**config.mk**
```make
export PLATFORM = ihp-sg13g2
export DESIGN_NAME = serdes_deserializer_flat
export DESIGN_NICKNAME = d
export VERILOG_FILES = /design/src/rtl/serdes_deserializer_pkg.sv /design/src/rtl/serdes_deserializer_if.sv /design/src/rtl/serdes_comma_detect.sv /design/src/rtl/serdes_deserializer.sv /design/src/flat_wrapper.sv
export SDC_FILE = /design/constraint.sdc
export NUM_CORES = 1
export LEC_CHECK = 0
export BUFFER_PORTS_ARGS = -buffer_cell sg13g2_buf_2
export CAP_MARGIN = 15
export CORE_MARGIN = 20
export CORE_UTILIZATION = 49
export DETAILED_ROUTE_END_ITERATION = 6
export GPL_ROUTABILITY_DRIVEN = 0
export PLACE_DENSITY = 0.76
export SLEW_MARGIN = 20
export SYNTH_ARGS = -nofsm -noshare
export SYNTH_HDL_FRONTEND = slang
export SYNTH_HIERARCHICAL = 1
export SYNTH_SLANG_ARGS = --single-unit
```
**constraint.sdc**
```tcl
create_clock -name serial_clk -period 1.15 [get_ports serial_clk]
set_input_delay 0.0575 -clock serial_clk [delete_from_list [all_inputs] [get_ports serial_clk]]
set_output_delay 0.0575 -clock serial_clk [all_outputs]
set_load 0.05 [all_outputs]
```
**src/rtl/serdes_deserializer_pkg.sv**
```systemverilog
// Shared types and constants for the serial receive path.
package serdes_pkg;

    typedef enum logic [0:0] {
        HUNT   = 1'b0,
        LOCKED = 1'b1
    } serdes_rx_state_e;

    // K28.5 in both running disparities, LSB transmitted first
    localparam logic [9:0] K28_5_RDM = 10'h17C;
    localparam logic [9:0] K28_5_RDP = 10'h283;

    localparam int DEFAULT_WIDTH      = 10;
    localparam int DEFAULT_LOSS_LIMIT = 4;

endpackage

```
**src/rtl/serdes_deserializer_if.sv**
```systemverilog
// Receive-side serial pair and deserialized word outputs.
// master: serial source / word consumer, slave: the deserializer.
interface serdes_deserializer_if
    import serdes_pkg::*;
    #(parameter int WIDTH = DEFAULT_WIDTH);

    logic             Rx0_p;
    logic             Rx0_n;
    logic [WIDTH-1:0] Rx0;
    logic             rx_valid;
    logic             rx_comma;
    logic             rx_locked;
    logic             rx_diff_err;
    logic             rx_realign;

    modport master (
        output Rx0_p, Rx0_n,
        input  Rx0, rx_valid, rx_comma, rx_locked, rx_diff_err, rx_realign
    );

    modport slave (
        input  Rx0_p, Rx0_n,
        output Rx0, rx_valid, rx_comma, rx_locked, rx_diff_err, rx_realign
    );

endinterface

```
**src/rtl/serdes_comma_detect.sv**
```systemverilog
// Combinational comma / anti-comma match on a WIDTH-bit window.
module serdes_comma_detect
    import serdes_pkg::*;
    #(
        parameter int               WIDTH = DEFAULT_WIDTH,
        parameter logic [WIDTH-1:0] COMMA = WIDTH'(K28_5_RDM)
    ) (
        input  logic [WIDTH-1:0] window_i,
        output logic             is_comma_o,
        output logic             is_anti_o
    );

    assign is_comma_o = (window_i == COMMA);
    assign is_anti_o  = (window_i == ~COMMA);

endmodule

```
**src/rtl/serdes_deserializer.sv**
```systemverilog
// Serial-to-parallel receiver: hunts for a comma, then tracks word
// boundaries and drops lock after LOSS_LIMIT consecutive errored words.
module serdes_deserializer
    import serdes_pkg::*;
    #(
        parameter int               WIDTH      = DEFAULT_WIDTH,
        parameter logic [WIDTH-1:0] COMMA      = WIDTH'(K28_5_RDM),
        parameter int               LOSS_LIMIT = DEFAULT_LOSS_LIMIT
    ) (
        input  logic                 serial_clk,
        input  logic                 serdes_reset,
        serdes_deserializer_if.slave rx
    );

    localparam int CNT_W = $clog2(WIDTH);
    localparam int ERR_W = $clog2(LOSS_LIMIT + 1);

    serdes_rx_state_e  state_q;
    logic [WIDTH-1:0]  sr_q;
    logic [WIDTH-1:0]  sr_d;
    logic [CNT_W-1:0]  bit_cnt_q;
    logic [ERR_W-1:0]  err_cnt_q;
    logic [ERR_W-1:0]  err_cnt_inc;
    logic              word_err_q;
    logic              bit_err;
    logic              cur_err;
    logic              boundary;
    logic              is_comma;
    logic              is_anti;
    logic              any_comma;

    logic [WIDTH-1:0]  rx0_q;
    logic              rx_valid_q;
    logic              rx_comma_q;
    logic              rx_locked_q;
    logic              rx_diff_err_q;
    logic              rx_realign_q;

    serdes_comma_detect #(
        .WIDTH (WIDTH),
        .COMMA (COMMA)
    ) u_comma_detect (
        .window_i   (sr_d),
        .is_comma_o (is_comma),
        .is_anti_o  (is_anti)
    );

    // Next window, per-bit error and boundary/saturation helpers
    always_comb begin
        sr_d        = {rx.Rx0_p, sr_q[WIDTH-1:1]};
        bit_err     = (rx.Rx0_p == rx.Rx0_n);
        cur_err     = word_err_q | bit_err;
        boundary    = (bit_cnt_q == CNT_W'(WIDTH - 1));
        any_comma   = is_comma | is_anti;
        err_cnt_inc = (err_cnt_q == '1) ? err_cnt_q : err_cnt_q + ERR_W'(1);
    end

    // Alignment FSM with registered outputs
    always_ff @(posedge serial_clk or posedge serdes_reset) begin
        if (serdes_reset) begin
            state_q       <= HUNT;
            sr_q          <= '0;
            bit_cnt_q     <= '0;
            err_cnt_q     <= '0;
            word_err_q    <= 1'b0;
            rx0_q         <= '0;
            rx_valid_q    <= 1'b0;
            rx_comma_q    <= 1'b0;
            rx_locked_q   <= 1'b0;
            rx_diff_err_q <= 1'b0;
            rx_realign_q  <= 1'b0;
        end else begin
            sr_q          <= sr_d;
            rx_diff_err_q <= bit_err;
            rx_valid_q    <= 1'b0;
            rx_comma_q    <= 1'b0;
            rx_realign_q  <= 1'b0;
            case (state_q)
                HUNT: begin
                    word_err_q  <= 1'b0;
                    rx_locked_q <= 1'b0;
                    if (any_comma) begin
                        rx0_q       <= sr_d;
                        rx_valid_q  <= 1'b1;
                        rx_comma_q  <= 1'b1;
                        bit_cnt_q   <= '0;
                        err_cnt_q   <= '0;
                        rx_locked_q <= 1'b1;
                        state_q     <= LOCKED;
                    end
                end
                LOCKED: begin
                    rx_locked_q <= 1'b1;
                    word_err_q  <= cur_err;
                    bit_cnt_q   <= bit_cnt_q + CNT_W'(1);
                    if (boundary) begin
                        rx0_q      <= sr_d;
                        rx_valid_q <= 1'b1;
                        rx_comma_q <= any_comma;
                        bit_cnt_q  <= '0;
                        word_err_q <= 1'b0;
                        if (cur_err) begin
                            err_cnt_q <= err_cnt_inc;
                            if (err_cnt_inc >= ERR_W'(LOSS_LIMIT)) begin
                                state_q     <= HUNT;
                                rx_locked_q <= 1'b0;
                            end
                        end else begin
                            err_cnt_q <= '0;
                        end
                    end else if (any_comma) begin
                        // comma off the tracked boundary: re-anchor on it
                        rx0_q        <= sr_d;
                        rx_valid_q   <= 1'b1;
                        rx_comma_q   <= 1'b1;
                        rx_realign_q <= 1'b1;
                        bit_cnt_q    <= '0;
                        word_err_q   <= 1'b0;
                    end
                end
                default: state_q <= HUNT;
            endcase
        end
    end

    assign rx.Rx0         = rx0_q;
    assign rx.rx_valid    = rx_valid_q;
    assign rx.rx_comma    = rx_comma_q;
    assign rx.rx_locked   = rx_locked_q;
    assign rx.rx_diff_err = rx_diff_err_q;
    assign rx.rx_realign  = rx_realign_q;

endmodule

```
**src/flat_wrapper.sv**
```systemverilog
// flat-port wrapper written by rule: the top's interface ports become plain ports
module serdes_deserializer_flat import serdes_pkg::*;
#(
        parameter int               WIDTH      = DEFAULT_WIDTH,
        parameter logic [WIDTH-1:0] COMMA      = WIDTH'(K28_5_RDM),
        parameter int               LOSS_LIMIT = DEFAULT_LOSS_LIMIT
    )
  (serial_clk, serdes_reset, rx_Rx0_p, rx_Rx0_n, rx_Rx0, rx_rx_valid, rx_rx_comma, rx_rx_locked, rx_rx_diff_err, rx_rx_realign);
  serdes_deserializer_if #(.WIDTH(WIDTH)) rx_i ();
  input  logic serial_clk;
  input  logic serdes_reset;
  input wire logic [$bits(rx_i.Rx0_p)-1:0] rx_Rx0_p;
  input wire logic [$bits(rx_i.Rx0_n)-1:0] rx_Rx0_n;
  output wire logic [$bits(rx_i.Rx0)-1:0] rx_Rx0;
  output wire logic [$bits(rx_i.rx_valid)-1:0] rx_rx_valid;
  output wire logic [$bits(rx_i.rx_comma)-1:0] rx_rx_comma;
  output wire logic [$bits(rx_i.rx_locked)-1:0] rx_rx_locked;
  output wire logic [$bits(rx_i.rx_diff_err)-1:0] rx_rx_diff_err;
  output wire logic [$bits(rx_i.rx_realign)-1:0] rx_rx_realign;
  assign rx_i.Rx0_p = rx_Rx0_p;
  assign rx_i.Rx0_n = rx_Rx0_n;
  assign rx_Rx0 = rx_i.Rx0;
  assign rx_rx_valid = rx_i.rx_valid;
  assign rx_rx_comma = rx_i.rx_comma;
  assign rx_rx_locked = rx_i.rx_locked;
  assign rx_rx_diff_err = rx_i.rx_diff_err;
  assign rx_rx_realign = rx_i.rx_realign;
  serdes_deserializer #(.WIDTH(WIDTH), .COMMA(COMMA), .LOSS_LIMIT(LOSS_LIMIT)) u_core (.serial_clk(serial_clk), .serdes_reset(serdes_reset), .rx(rx_i));
endmodule
```
==> results of run 1 <==
==> placed cells by master, fill, tap and decap left out <==
cell type	instances
dfrbpq_2	5
mux2_1	11
nor3_1	2
nand3b_1	1
xor2_1	1
nor2_2	1
nand3_1	1
nor2b_2	1
inv_4	1
nand2b_1	4
nor2_1	4
xnor2_1	2
nor3_2	1
nor4_2	2
o21ai_1	4
nor2b_1	3
and4_1	1
buf_1	11
nor4_1	2
nand2b_2	1
inv_1	4
nand4_1	3
a21oi_1	6
nand2_1	4
dfrbpq_1	27
or2_1	1
buf_8	2
buf_2	27
a21o_1	1
==> metal layers <==
metal / wire (microns) / GRT usage [%]
Metal2: 1990 / 12.3
Metal3: 1610 / 7.14
Metal4: 52 / 0
Metal5: 0 / 0
==> registers in the layout, summed over array words and instances (netlist names) <==
| register | flops |
|---|---|
| u_core/rx.rx_valid | 1 |
| u_core/rx.Rx0 | 10 |
| u_core/word_err_q | 1 |
| u_core/rx.rx_locked | 1 |
| u_core/rx.rx_realign | 1 |
| u_core/rx.rx_diff_err | 1 |
| u_core/bit_cnt_q | 4 |
| u_core/sr_q | 9 |
| u_core/err_cnt_q | 3 |
| u_core/rx.rx_comma | 1 |
==> worst max path at each step <==
stage | from | endpoint | slack [ps] | cells past startpoint
6_report | u_core/sr_q[3] | u_core/rx.Rx0[5] | -20 | 6
5_1_grt | u_core/sr_q[3] | u_core/rx.Rx0[5] | -70 | 6
4_1_cts | u_core/sr_q[8] | u_core/rx.Rx0[5] | 5 | 7
3_5_place_dp | u_core/sr_q[3] | u_core/rx.Rx0[5] | -90 | 6
3_3_place_gp | u_core/sr_q[8] | u_core/rx.Rx0[8] | 60 | 7
2_1_floorplan | u_core/sr_q[8] | u_core/rx.Rx0[0] | 50 | 8
==> final cells by class <==
type / count / area (sq um)
inverter: 5 / 32.7
fill: 219 / 1680
clock buffer: 9 / 81.6
sequential: 32 / 1580
multi-input combinational: 57 / 684
timing repair buffer: 31 / 290
==> power by group <==
part | total, mW | switching (mW) | internal, mW
logic | 0.518 | 0.318 | 0.200
registers | 1.87 | 0.104 | 1.76
clock network | 0.366 | 0.214 | 0.153
==> what timing repair did <==
action,in CTS,in global routing
resized for setup,5,7
endpoints found under the setup margin,19,14
pin swaps,4,4
hold endpoints to repair,0,0
setup buffers,1,1
==> cells in the mapped netlist <==
library cell and n:
dfrbpq_1 32, mux2_1 11, a21oi_1 6, nor2_1 5, inv_1 4, nand2_1 4, nand2b_1 4, o21ai_1 4
nand4_1 3, nor2b_1 3, nor3_1 3, nor4_1 3, xnor2_1 2, a21o_1 1, and4_1 1, buf_2 1
buf_4 1, inv_4 1, nand2b_2 1, nand3_1 1, nand3b_1 1, nor2b_2 1, nor4_2 1, or2_1 1
xor2_1 1
==> through the flow <==
stage | setup slack (ps) | utilization (%) | hold WS, ps | total power, mW
after global routing | -70.0 | 61.3 | 25.4 | 2.86
final | -19.9 | 61.3 | 67.3 | 2.75
after floorplan | 49.2 | - | 89.7 | 2.23
after CTS | 4.71 | 60.2 | 41.5 | 2.76
after global placement | 55.8 | 57.7 | 216 | 2.37
after detailed placement | -86.0 | 57.7 | 228 | 2.40
==> cells by family after synthesis <==
group                     Yosys count  share of synthesized area (%)
buffers and inverters               7                           2.46
AOI/OAI and AO/OA                  11                           4.52
and+or+nand+nor                    32                           13.8
muxes                              11                           8.73
DFF                                32                           68.6
xor gates and xnor gates            3                           1.90
==> results by group, run 1 <==
Run status
  – Outcome: complete, but fails checks
  – Failing checks: negative setup slack

Yosys
  – Total nets after synthesis: 100
  – Post-synthesis cell count: 96
  – Unique cell type count in the Yosys netlist: 25
  – Portion of synthesized cell area occupied by the leading cell type: between 60% and 70%
  – Synthesized area divided by synthesized cell count: approximately 24 sq um
  – Share of the yosys chip area belonging to registers: 68.6%
  – Top cells by area, synth: dfrbpq_1 (69%), mux2_1 (8.7%), a21oi_1 (2.4%)
  – Area leader, netlist: dfrbpq_1
  – Count of warnings emitted by yosys: 5
  – Area of the mapped netlist: around 0.0023 sq mm
  – Number of storage elements in the synthesis netlist: 32

Die
  – Die extent in y: around 110 microns
  – Floorplan die area: ~0.012 sq mm
  – Cell Rows: 17
  – TAP cells: 0
  – Starting density of the core: 52.6%
  – IO Pins: 19
  – Die width: around 110 microns
  – Core area: ~0.0043 sq mm

Layout
  – Filler-free cell count of the finished design: 134
  – Final nets: 140
  – Post-route cell area: 0.00267 sq mm
  – Relative area change from synthesis to final layout: 16.6%
  – Share of cells above drive strength 1: 30.6%
  – Diodes inserted: 0

Drt
  – WL/cell: around 27 microns
  – Detailed-route vias per instance: approximately 6.5
  – Pre-antenna DRT Iters: 4
  – Final routed DRC violation total: 0
  – Antenna Nets Post-Route: 0
  – Via count: roughly 870
  – Starting DRT DRC Count: 66
  – WL final: 3650 microns

Clock network
  – CTS tree: done
  – Maximum root-to-sink buffer count: 2
  – Clock root buffer: buf_2
  – Clock transition at the registers of the reported paths: approximately 50 ps
  – Post-CTS Hold Fix Bufs: 0
  – Count of clock tree sinks: 32
  – Total CTS buffers: 9
  – Clock H-tree levels: 3
  – Clock latency at the later pin of the worst-skew pair: 220 ps

Critical path
  – RR Startpoint: u_core/sr_q[3]
  – Required time of the critical path: between 1000 and 1500 ps
  – Worst reg-to-reg path cell count: 6
  – Worst reg2reg endpoint: u_core/rx.Rx0[5]
  – Worst setup slack for register-to-register paths: -20 ps
  – Arrival time of data at the critical path endpoint: 1270 ps
  – Start-to-end type of the worst setup path: reg -> reg
  – CP Cell Sequence: nand4_1, nor4_2, or2_1, nor2_2, buf_8, mux2_1
  – Largest incremental delay on the critical path: approximately 210 ps
  – Startpoint kind of the worst setup timing path: flop
  – Cell with the largest stage delay on the worst path: dfrbpq_2
  – Cell class contributing the biggest share of worst-path delay: simple AND/OR/NAND/NOR gates
  – Sum of buffers and inverters on the critical path: 1
  – Crit path max fanout: 8
  – Critical Path Sink Type: flop

Place
  – Instance area after placement: around 0.0025 sq mm
  – HPWL Detailed: about 2700 microns
  – Post-placement cell count: 123
  – Count of buffers inserted at the top-level ports: 18

Timing
  – Share of the clock period used by the worst path: 102%
  – Number of hold violations in the final report: 0
  – Setup violations, final: 7
  – Final critical-path setup slack: -19.9 ps
  – FMAX: approximately 850 MHz
  – Final period demand of the worst path: ~1200 ps
  – Final setup skew: between 4 and 5 ps
  – Pins over their fanout limit: 0
  – RSZ-0062 raised after global routing: true
  – Headroom to the max-slew limit: between 90% and 100%
  – Tightest Pin Transition: 243 ps
  – Final Max Slew Viols: 0
  – Total negative setup slack: -79.7 ps

GRT
  – Largest net degree at the start of global routing: 9
  – Number of antenna violations at the first check in global routing: 0
  – Combined global-route utilization of all metal layers: 4.70%
  – Leftover overflow at the end of global routing: 0
  – Number of global-route vias before repair: around 900
  – Wire length of the first global-routing pass: between 6000 and 7000 microns

Power and ir drop
  – Maximum resistive drop on vdd: between 5 and 6 mV
  – Power density over the cells: between 1000 and 1500 mW/mm^2
  – Standby leakage power: about 120 nW

Job
  – Max-capacitance violation count: 0

Min path
  – Cell count of the worst hold path: 2
  – Hold path startpoint: rx_Rx0_p
  – End of the worst hold path: u_core/sr_q[9]
  – Class of the worst hold path: in -> reg
(Power assumes the default switching activity.)
==> inputs of run 2 (changes only) <==
--- a/config.mk
+++ b/config.mk
@@ -5,13 +5,12 @@
 export SDC_FILE = /design/constraint.sdc
 export NUM_CORES = 1
 export LEC_CHECK = 0
-export BUFFER_PORTS_ARGS = -buffer_cell sg13g2_buf_2
 export CAP_MARGIN = 15
 export CORE_MARGIN = 20
-export CORE_UTILIZATION = 49
+export CORE_UTILIZATION = 40
 export DETAILED_ROUTE_END_ITERATION = 6
+export DONT_BUFFER_PORTS = 1
 export GPL_ROUTABILITY_DRIVEN = 0
-export PLACE_DENSITY = 0.76
 export SLEW_MARGIN = 20
 export SYNTH_ARGS = -nofsm -noshare
 export SYNTH_HDL_FRONTEND = slang
==> run 2 against run 1 <==
Compared with the run above: the flow now finishes without violations; fmax rose by 8.1%; cell count fell by 13%; largest power group unchanged; worst hold slack improved by 27 ps; utilization fell by 14 points; critical path depth did not move; wire length fell by 9.5%; critical path type unchanged; sequential power rose by 9.6%; sequential share of layout area rose by 2.6 points.
==> results by group, run 2 (synthesis results as in run 1) <==
Run status
  – Outcome: completed

Critical path
  – Worst reg2reg endpoint: u_core/rx.Rx0[2]
  – Startpoint kind of the worst setup timing path: flop
  – Beginning of the critical path: u_core/sr_q[9]
  – Crit path max fanout: 4 (-4)
  – Required time of the critical path: 1240 ps (about the same)
  – Worst reg-to-reg path cell count: 6 (unchanged)
  – Critical Path Sink Type: flop
  – RR Startpoint: u_core/sr_q[9]
  – Worst setup slack for register-to-register paths: 70 ps (+90 ps)
  – Arrival time of data at the critical path endpoint: 1180 ps (-90 ps)
  – Start-to-end type of the worst setup path: reg -> reg

Clock network
  – Clock root buffer: buf_4
  – Clock H-tree levels: 3 (unchanged)
  – Clock latency at the later pin of the worst-skew pair: 210 ps (about the same)
  – Count of clock tree sinks: 32 (unchanged)
  – CTS tree: done
  – Clock transition at the registers of the reported paths: 40 ps (about the same)
  – Maximum root-to-sink buffer count: 2 (unchanged)
  – Total CTS buffers: 9 (unchanged)

Drt
  – Metal2 wire length: 1690 microns (-15%)
  – WL final: 3300 microns (-9.5%)
  – WL/cell: 28.2 microns (+3.6%)
  – Final routed DRC violation total: 0 (unchanged)
  – Highest routing layer actually used: Metal4
  – Metal4 routed wirelength: 26 microns (-50%)
  – Pre-antenna DRT Iters: 4 (unchanged)
  – Metal3 wire length: 1580 microns (-1.6%)
  – Detailed-route vias per instance: 6.38 (-2.0%)
  – Antenna Nets Post-Route: 0 (unchanged)
  – Via count: 747 (-14%)
  – Starting DRT DRC Count: 29 (-56%)

Layout
  – Max FFs per register: 10 (unchanged)
  – Relative area change from synthesis to final layout: 11.1%
  – Share of cells above drive strength 1: 16.2% (-14 points)
  – Final nets: 123 (-12%)
  – Most frequent cells in the layout: dfrbpq_1 (31), mux2_1 (11), buf_4 (10)
  – Most frequent standard cell in the layout excluding fill and tap cells: dfrbpq_1
  – Diodes inserted: 0 (unchanged)

Timing
  – Final Max Slew Viols: 0 (unchanged)
  – Final period demand of the worst path: 1080 ps (-87.6 ps)
  – Tightest Pin Transition: 282 ps (+39.1 ps)
  – Setup violations, final: 0 (-7)
  – Share of the clock period used by the worst path: 94.1% (-7.6 points)
  – Final critical-path setup slack: 67.7 ps (+87.6 ps)
  – Total negative setup slack: 0 ps (+79.7 ps)
  – Pins over their fanout limit: 0 (unchanged)
  – Final setup skew: 3.39 ps (-0.628 ps)
  – RSZ-0062 raised after global routing: false
  – FMAX: 924 MHz (+8.1%)
  – Headroom to the max-slew limit: 88.8% (-1.6 points)
  – Number of hold violations in the final report: 0 (unchanged)

Die
  – Die extent in y: 116 microns (+6.7%)
  – Cell Rows: 19 (+2)
  – TAP cells: 0 (unchanged)
  – IO Pins: 19 (unchanged)
  – Core area: 0.00541 sq mm (+24%)
  – Floorplan die area: 0.0134 sq mm (+14%)
  – Die width: 116 microns (+6.7%)
  – Starting density of the core: 42.2% (-10 points)

GRT
  – Largest net degree at the start of global routing: 9 (unchanged)
  – Leftover overflow at the end of global routing: 0 (unchanged)
  – Number of antenna violations at the first check in global routing: 0 (unchanged)
  – Wire length of the first global-routing pass: 5120 microns (-15%)
  – Combined global-route utilization of all metal layers: 3.75% (-0.95 points)
  – Number of global-route vias before repair: 797 (-11%)

Place
  – HPWL Detailed: 2450 microns (-8.8%)
  – Worst Setup Slack post-DPL: 43.2 ps (+129 ps)
  – Count of buffers inserted at the top-level ports: 0 (-18)

Job
  – Max-capacitance violation count: 0 (unchanged)

Min path
  – Class of the worst hold path: in -> async

Power and ir drop
  – Standby leakage power: 192 nW (+58%)
  – Power density over the cells: 1110 mW/mm^2 (+7.5%)
  – Maximum resistive drop on vdd: 8.32 mV (+41%)
-- run 2: cell count changes in the layout (fill, tap and decap cells not counted) --
cell and delta:
buf_1 -2, buf_2 -25, buf_4 +10, buf_8 -2, dfrbpq_1 +4, dfrbpq_2 -4
dlygate4sd3_1 +2, nor3_1 +1, nor3_2 -1
-- run 2: worst max-delay path by stage --
stage                            end  slack (ps)  cells after the start
floorplan           u_core/rx.Rx0[0]          50                      8
global placement    u_core/rx.Rx0[2]          80                      6
detailed placement  u_core/rx.Rx0[4]          40                      7
CTS                 u_core/rx.Rx0[4]          30                      7
global route        u_core/rx.Rx0[7]           4                      6
finish              u_core/rx.Rx0[2]          70                      6
-- run 2: power by group --
group,internal [mW],switching [mW]
Combinational,0.138,0.111
Sequential,1.76,0.289
Clock,0.285,0.231
Total,2.19,0.631
-- run 2: through the flow --
stage	std cells	hold slack, ps	area, sq um	utilization (%)	power (mW)
finish	117	94.1	2540	46.9	2.82
global route	117	100	2540	46.9	2.93
CTS	117	101	2520	46.6	2.84
detailed placement	106	91.9	2360	43.6	2.32
global placement	106	92.1	2360	43.6	2.30
floorplan	96	89.7	2290	-	2.23
-- run 2: layout make-up --
cell class	count	area, sq um
Inverter	5	32.7
Clock buffer	9	131
Multi-Input combinational cell	57	677
Fill cell	313	2870
Timing Repair Buffer	14	131
Sequential cell	32	1570
-- run 2: critical path, stage by stage, from the launching register on --
cell      delay, ps
dfrbpq_1        210
nor4_2          150
and4_1          190
or2_1           100
nor2_2           60
buf_1           110
mux2_1          140
-- run 2: per-layer routing --
metal	vias up	track usage (%)
Metal3	6	6.25
Metal5	-	0
Metal4	0	0
Metal1	402	-
Metal2	339	9.12
-- run 2: what timing repair did --
item,CTS,global route
hold buffers,2,0
resized for setup,0,4
setup buffers,0,0
setup endpoints to repair,0,10
endpoints found under the hold margin,3,0
==> inputs of run 3 (changes only) <==
--- a/config.mk
+++ b/config.mk
@@ -14,5 +14,4 @@
 export SLEW_MARGIN = 20
 export SYNTH_ARGS = -nofsm -noshare
 export SYNTH_HDL_FRONTEND = slang
-export SYNTH_HIERARCHICAL = 1
 export SYNTH_SLANG_ARGS = --single-unit
==> run 3 against run 2 <==
Compared with the run above: cell count grew 29%; count of clock-buffer cells in the layout is the same; clock power is essentially flat; largest cell class unchanged.
==> results by group, run 3 <==
Run status
  – Outcome: completed

Drt
  – Final routed DRC violation total: 0 (unchanged)
  – Pre-antenna DRT Iters: 4 (unchanged)
  – WL/cell: 25.9 microns (-8.3%)
  – Via count: 1002 (+34%)
  – Detailed-route vias per instance: 6.64 (+3.9%)
  – Starting DRT DRC Count: 43 (+48%)
  – Antenna Nets Post-Route: 0 (unchanged)
  – WL final: 3910 microns (+18%)

Power and ir drop
  – Power density over the cells: 1210 mW/mm^2 (+8.7%)
  – Standby leakage power: 218 nW (+13%)
  – Power, Total: 3.38 mW (+20%)
  – Maximum resistive drop on vdd: 5.31 mV (-36%)

Yosys
  – Count of warnings emitted by yosys: 1 (-4)
  – Most frequent cell after synthesis: dfrbpq_1
  – Number of storage elements in the synthesis netlist: 32 (unchanged)
  – Share of the yosys chip area belonging to registers: 60.2% (-8.4 points)
  – Synthesized area divided by synthesized cell count: 19.3 sq um (-19%)
  – Area of the mapped netlist: 0.00260 sq mm (+14%)
  – Post-synthesis cell count: 135 (+41%)
  – Area leader, netlist: dfrbpq_1
  – Unique cell type count in the Yosys netlist: 29 (+16%)
  – Top cells by area, synth: dfrbpq_1 (60%), o21ai_1 (5.2%), a22oi_1 (5.0%)
  – Total nets after synthesis: 139 (+39%)
  – Portion of synthesized cell area occupied by the leading cell type: 60.2% (-8.4 points)
  – Most frequently used flop master after synthesis: dfrbpq_1
  – Synth cell count leaders: dfrbpq_1 (32), o21ai_1 (15), inv_1 (14), a22oi_1 (12), nor2_1 (8)

Layout
  – Share of cells above drive strength 1: 14.6% (-1.7 points)
  – Diodes inserted: 0 (unchanged)
  – Layout Utilization: 46.2% (-0.71 points)
  – Relative area change from synthesis to final layout: 7.60%
  – Most frequent standard cell in the layout excluding fill and tap cells: dfrbpq_1
  – Final nets: 157 (+28%)
  – Most frequent cells in the layout: dfrbpq_1 (32), o21ai_1 (15), inv_1 (14)
  – Post-route cell area: 0.00280 sq mm (+10%)
  – Max FFs per register: 10 (unchanged)

Critical path
  – Startpoint kind of the worst setup timing path: flop
  – Start-to-end type of the worst setup path: reg -> reg
  – Crit path max fanout: 5 (+1)
  – Critical Path Sink Type: flop
  – Required time of the critical path: 1230 ps (about the same)
  – Arrival time of data at the critical path endpoint: 1110 ps (-70 ps)

Timing
  – Headroom to the max-slew limit: 88.4% (-0.37 points)
  – Final setup skew: 5.31 ps (+1.92 ps)
  – Total negative setup slack: 0 ps (unchanged)
  – Tightest Pin Transition: 291 ps (+9.37 ps)
  – Share of the clock period used by the worst path: 89.1% (-5.0 points)
  – Setup violations, final: 0 (unchanged)
  – RSZ-0062 raised after global routing: false
  – Final Max Slew Viols: 0 (unchanged)
  – Final period demand of the worst path: 1020 ps (-57.9 ps)
  – FMAX: 976 MHz (+5.6%)
  – Pins over their fanout limit: 0 (unchanged)
  – Number of hold violations in the final report: 0 (unchanged)
  – Post-Route Hold Slack: 131 ps (+36.6 ps)

Clock network
  – Post-CTS resize count: 0 (unchanged)
  – Total CTS buffers: 9 (unchanged)
  – Clock root buffer: buf_4
  – Clock latency at the later pin of the worst-skew pair: 220 ps (about the same)
  – CTS tree: done
  – Clock H-tree levels: 3 (unchanged)
  – Clock transition at the registers of the reported paths: 40 ps (about the same)
  – Count of clock tree sinks: 32 (unchanged)
  – Maximum root-to-sink buffer count: 2 (unchanged)

Die
  – Cell Rows: 20 (+1)
  – Die extent in y: 121 microns (+4.4%)
  – Die width: 121 microns (+4.4%)
  – Floorplan die area: 0.0146 sq mm (+9.0%)
  – IO Pins: 19 (unchanged)
  – TAP cells: 0 (unchanged)
  – Starting density of the core: 43.0% (+0.72 points)
  – Core area: 0.00606 sq mm (+12%)

Place
  – Count of buffers inserted at the top-level ports: 0 (unchanged)
  – HPWL Detailed: 2960 microns (+21%)
  – Instance area after placement: 0.00262 sq mm (+11%)

GRT
  – Number of antenna violations at the first check in global routing: 0 (unchanged)
  – Largest net degree at the start of global routing: 9 (unchanged)
  – Wire length of the first global-routing pass: 6570 microns (+28%)
  – Number of global-route vias before repair: 1054 (+32%)
  – Leftover overflow at the end of global routing: 0 (unchanged)
  – Combined global-route utilization of all metal layers: 4.20% (+0.45 points)

Job
  – Max-capacitance violation count: 0 (unchanged)

Min path
  – Class of the worst hold path: in -> async
run 3: changes by cell type after synthesis, moves of 4 or more:
cell / delta
a221oi_1: +4
a22oi_1: +12
and2_1: +4
inv_1: +10
mux2_1: -11
o21ai_1: +11
run 3: report_power, final:
part	switching [mW]	internal [mW]
combinational	0.239	0.257
clock	0.233	0.285
sequential	0.448	1.91
run 3: cell families after synthesis:
logic type / count (synthesis) / share of synthesized area, %
AOI/OAI and AO/OA: 38 / 15.6
xor gates and xnor gates: 3 / 1.67
and+or+nand+nor: 41 / 16.8
DFF: 32 / 60.2
buffers and inverters: 20 / 4.95
muxes: 1 / 0.767
run 3: layout make-up:
cell class                 count  area [sq um]
fill                         353          3260
timing repair buffer          12           112
sequential                    32          1570
clock buffer                   9           131
multi-input combinational     83           907
inverter                      15          83.5
run 3: layer usage:
metal   vias to the layer above  routed length, microns  track usage (%)
Metal2                      453                    2090             10.4
Metal3                       10                    1770             6.83
Metal1                      535                       -                -
Metal4                        4                      50                0
Metal5                        -                       3                0
run 3: timing repair:
item / 4_1_cts / 5_1_grt
endpoints found under the setup margin: 0 / 8
endpoints found under the hold margin: 3 / 0
setup buffers: 0 / 1
hold buffers: 2 / 0
run 3: per-stage QoR:
step,std cells,setup slack [ps]
final,151,126
after global routing,151,4.44
after CTS,150,27.1
after detailed placement,139,39.7
after global placement,139,95.0
after floorplan,135,67.3
run 3: worst paths after layout:
check                      slack, ps           start                   to  cells after the start
setup / recovery                 130  u_core.sr_q[8]     u_core.rx.Rx0[9]                      4
hold / removal                   130    serdes_reset  u_core.bit_cnt_q[2]                      1
setup reg to reg                 130  u_core.sr_q[8]     u_core.rx.Rx0[9]                      4
hold reg to reg                  240  u_core.sr_q[3]       u_core.sr_q[2]                      0
max in group asynchronous        730    serdes_reset    u_core.word_err_q                      2
min in group serial_clk          150        rx_Rx0_p   u_core.rx.rx_valid                      3
run 3: critical path, stage by stage, from the launching register on:
cell	delay, ps
dfrbpq_1	220
inv_1	100
nor4_2	260
a21oi_1	200
a22oi_1	110
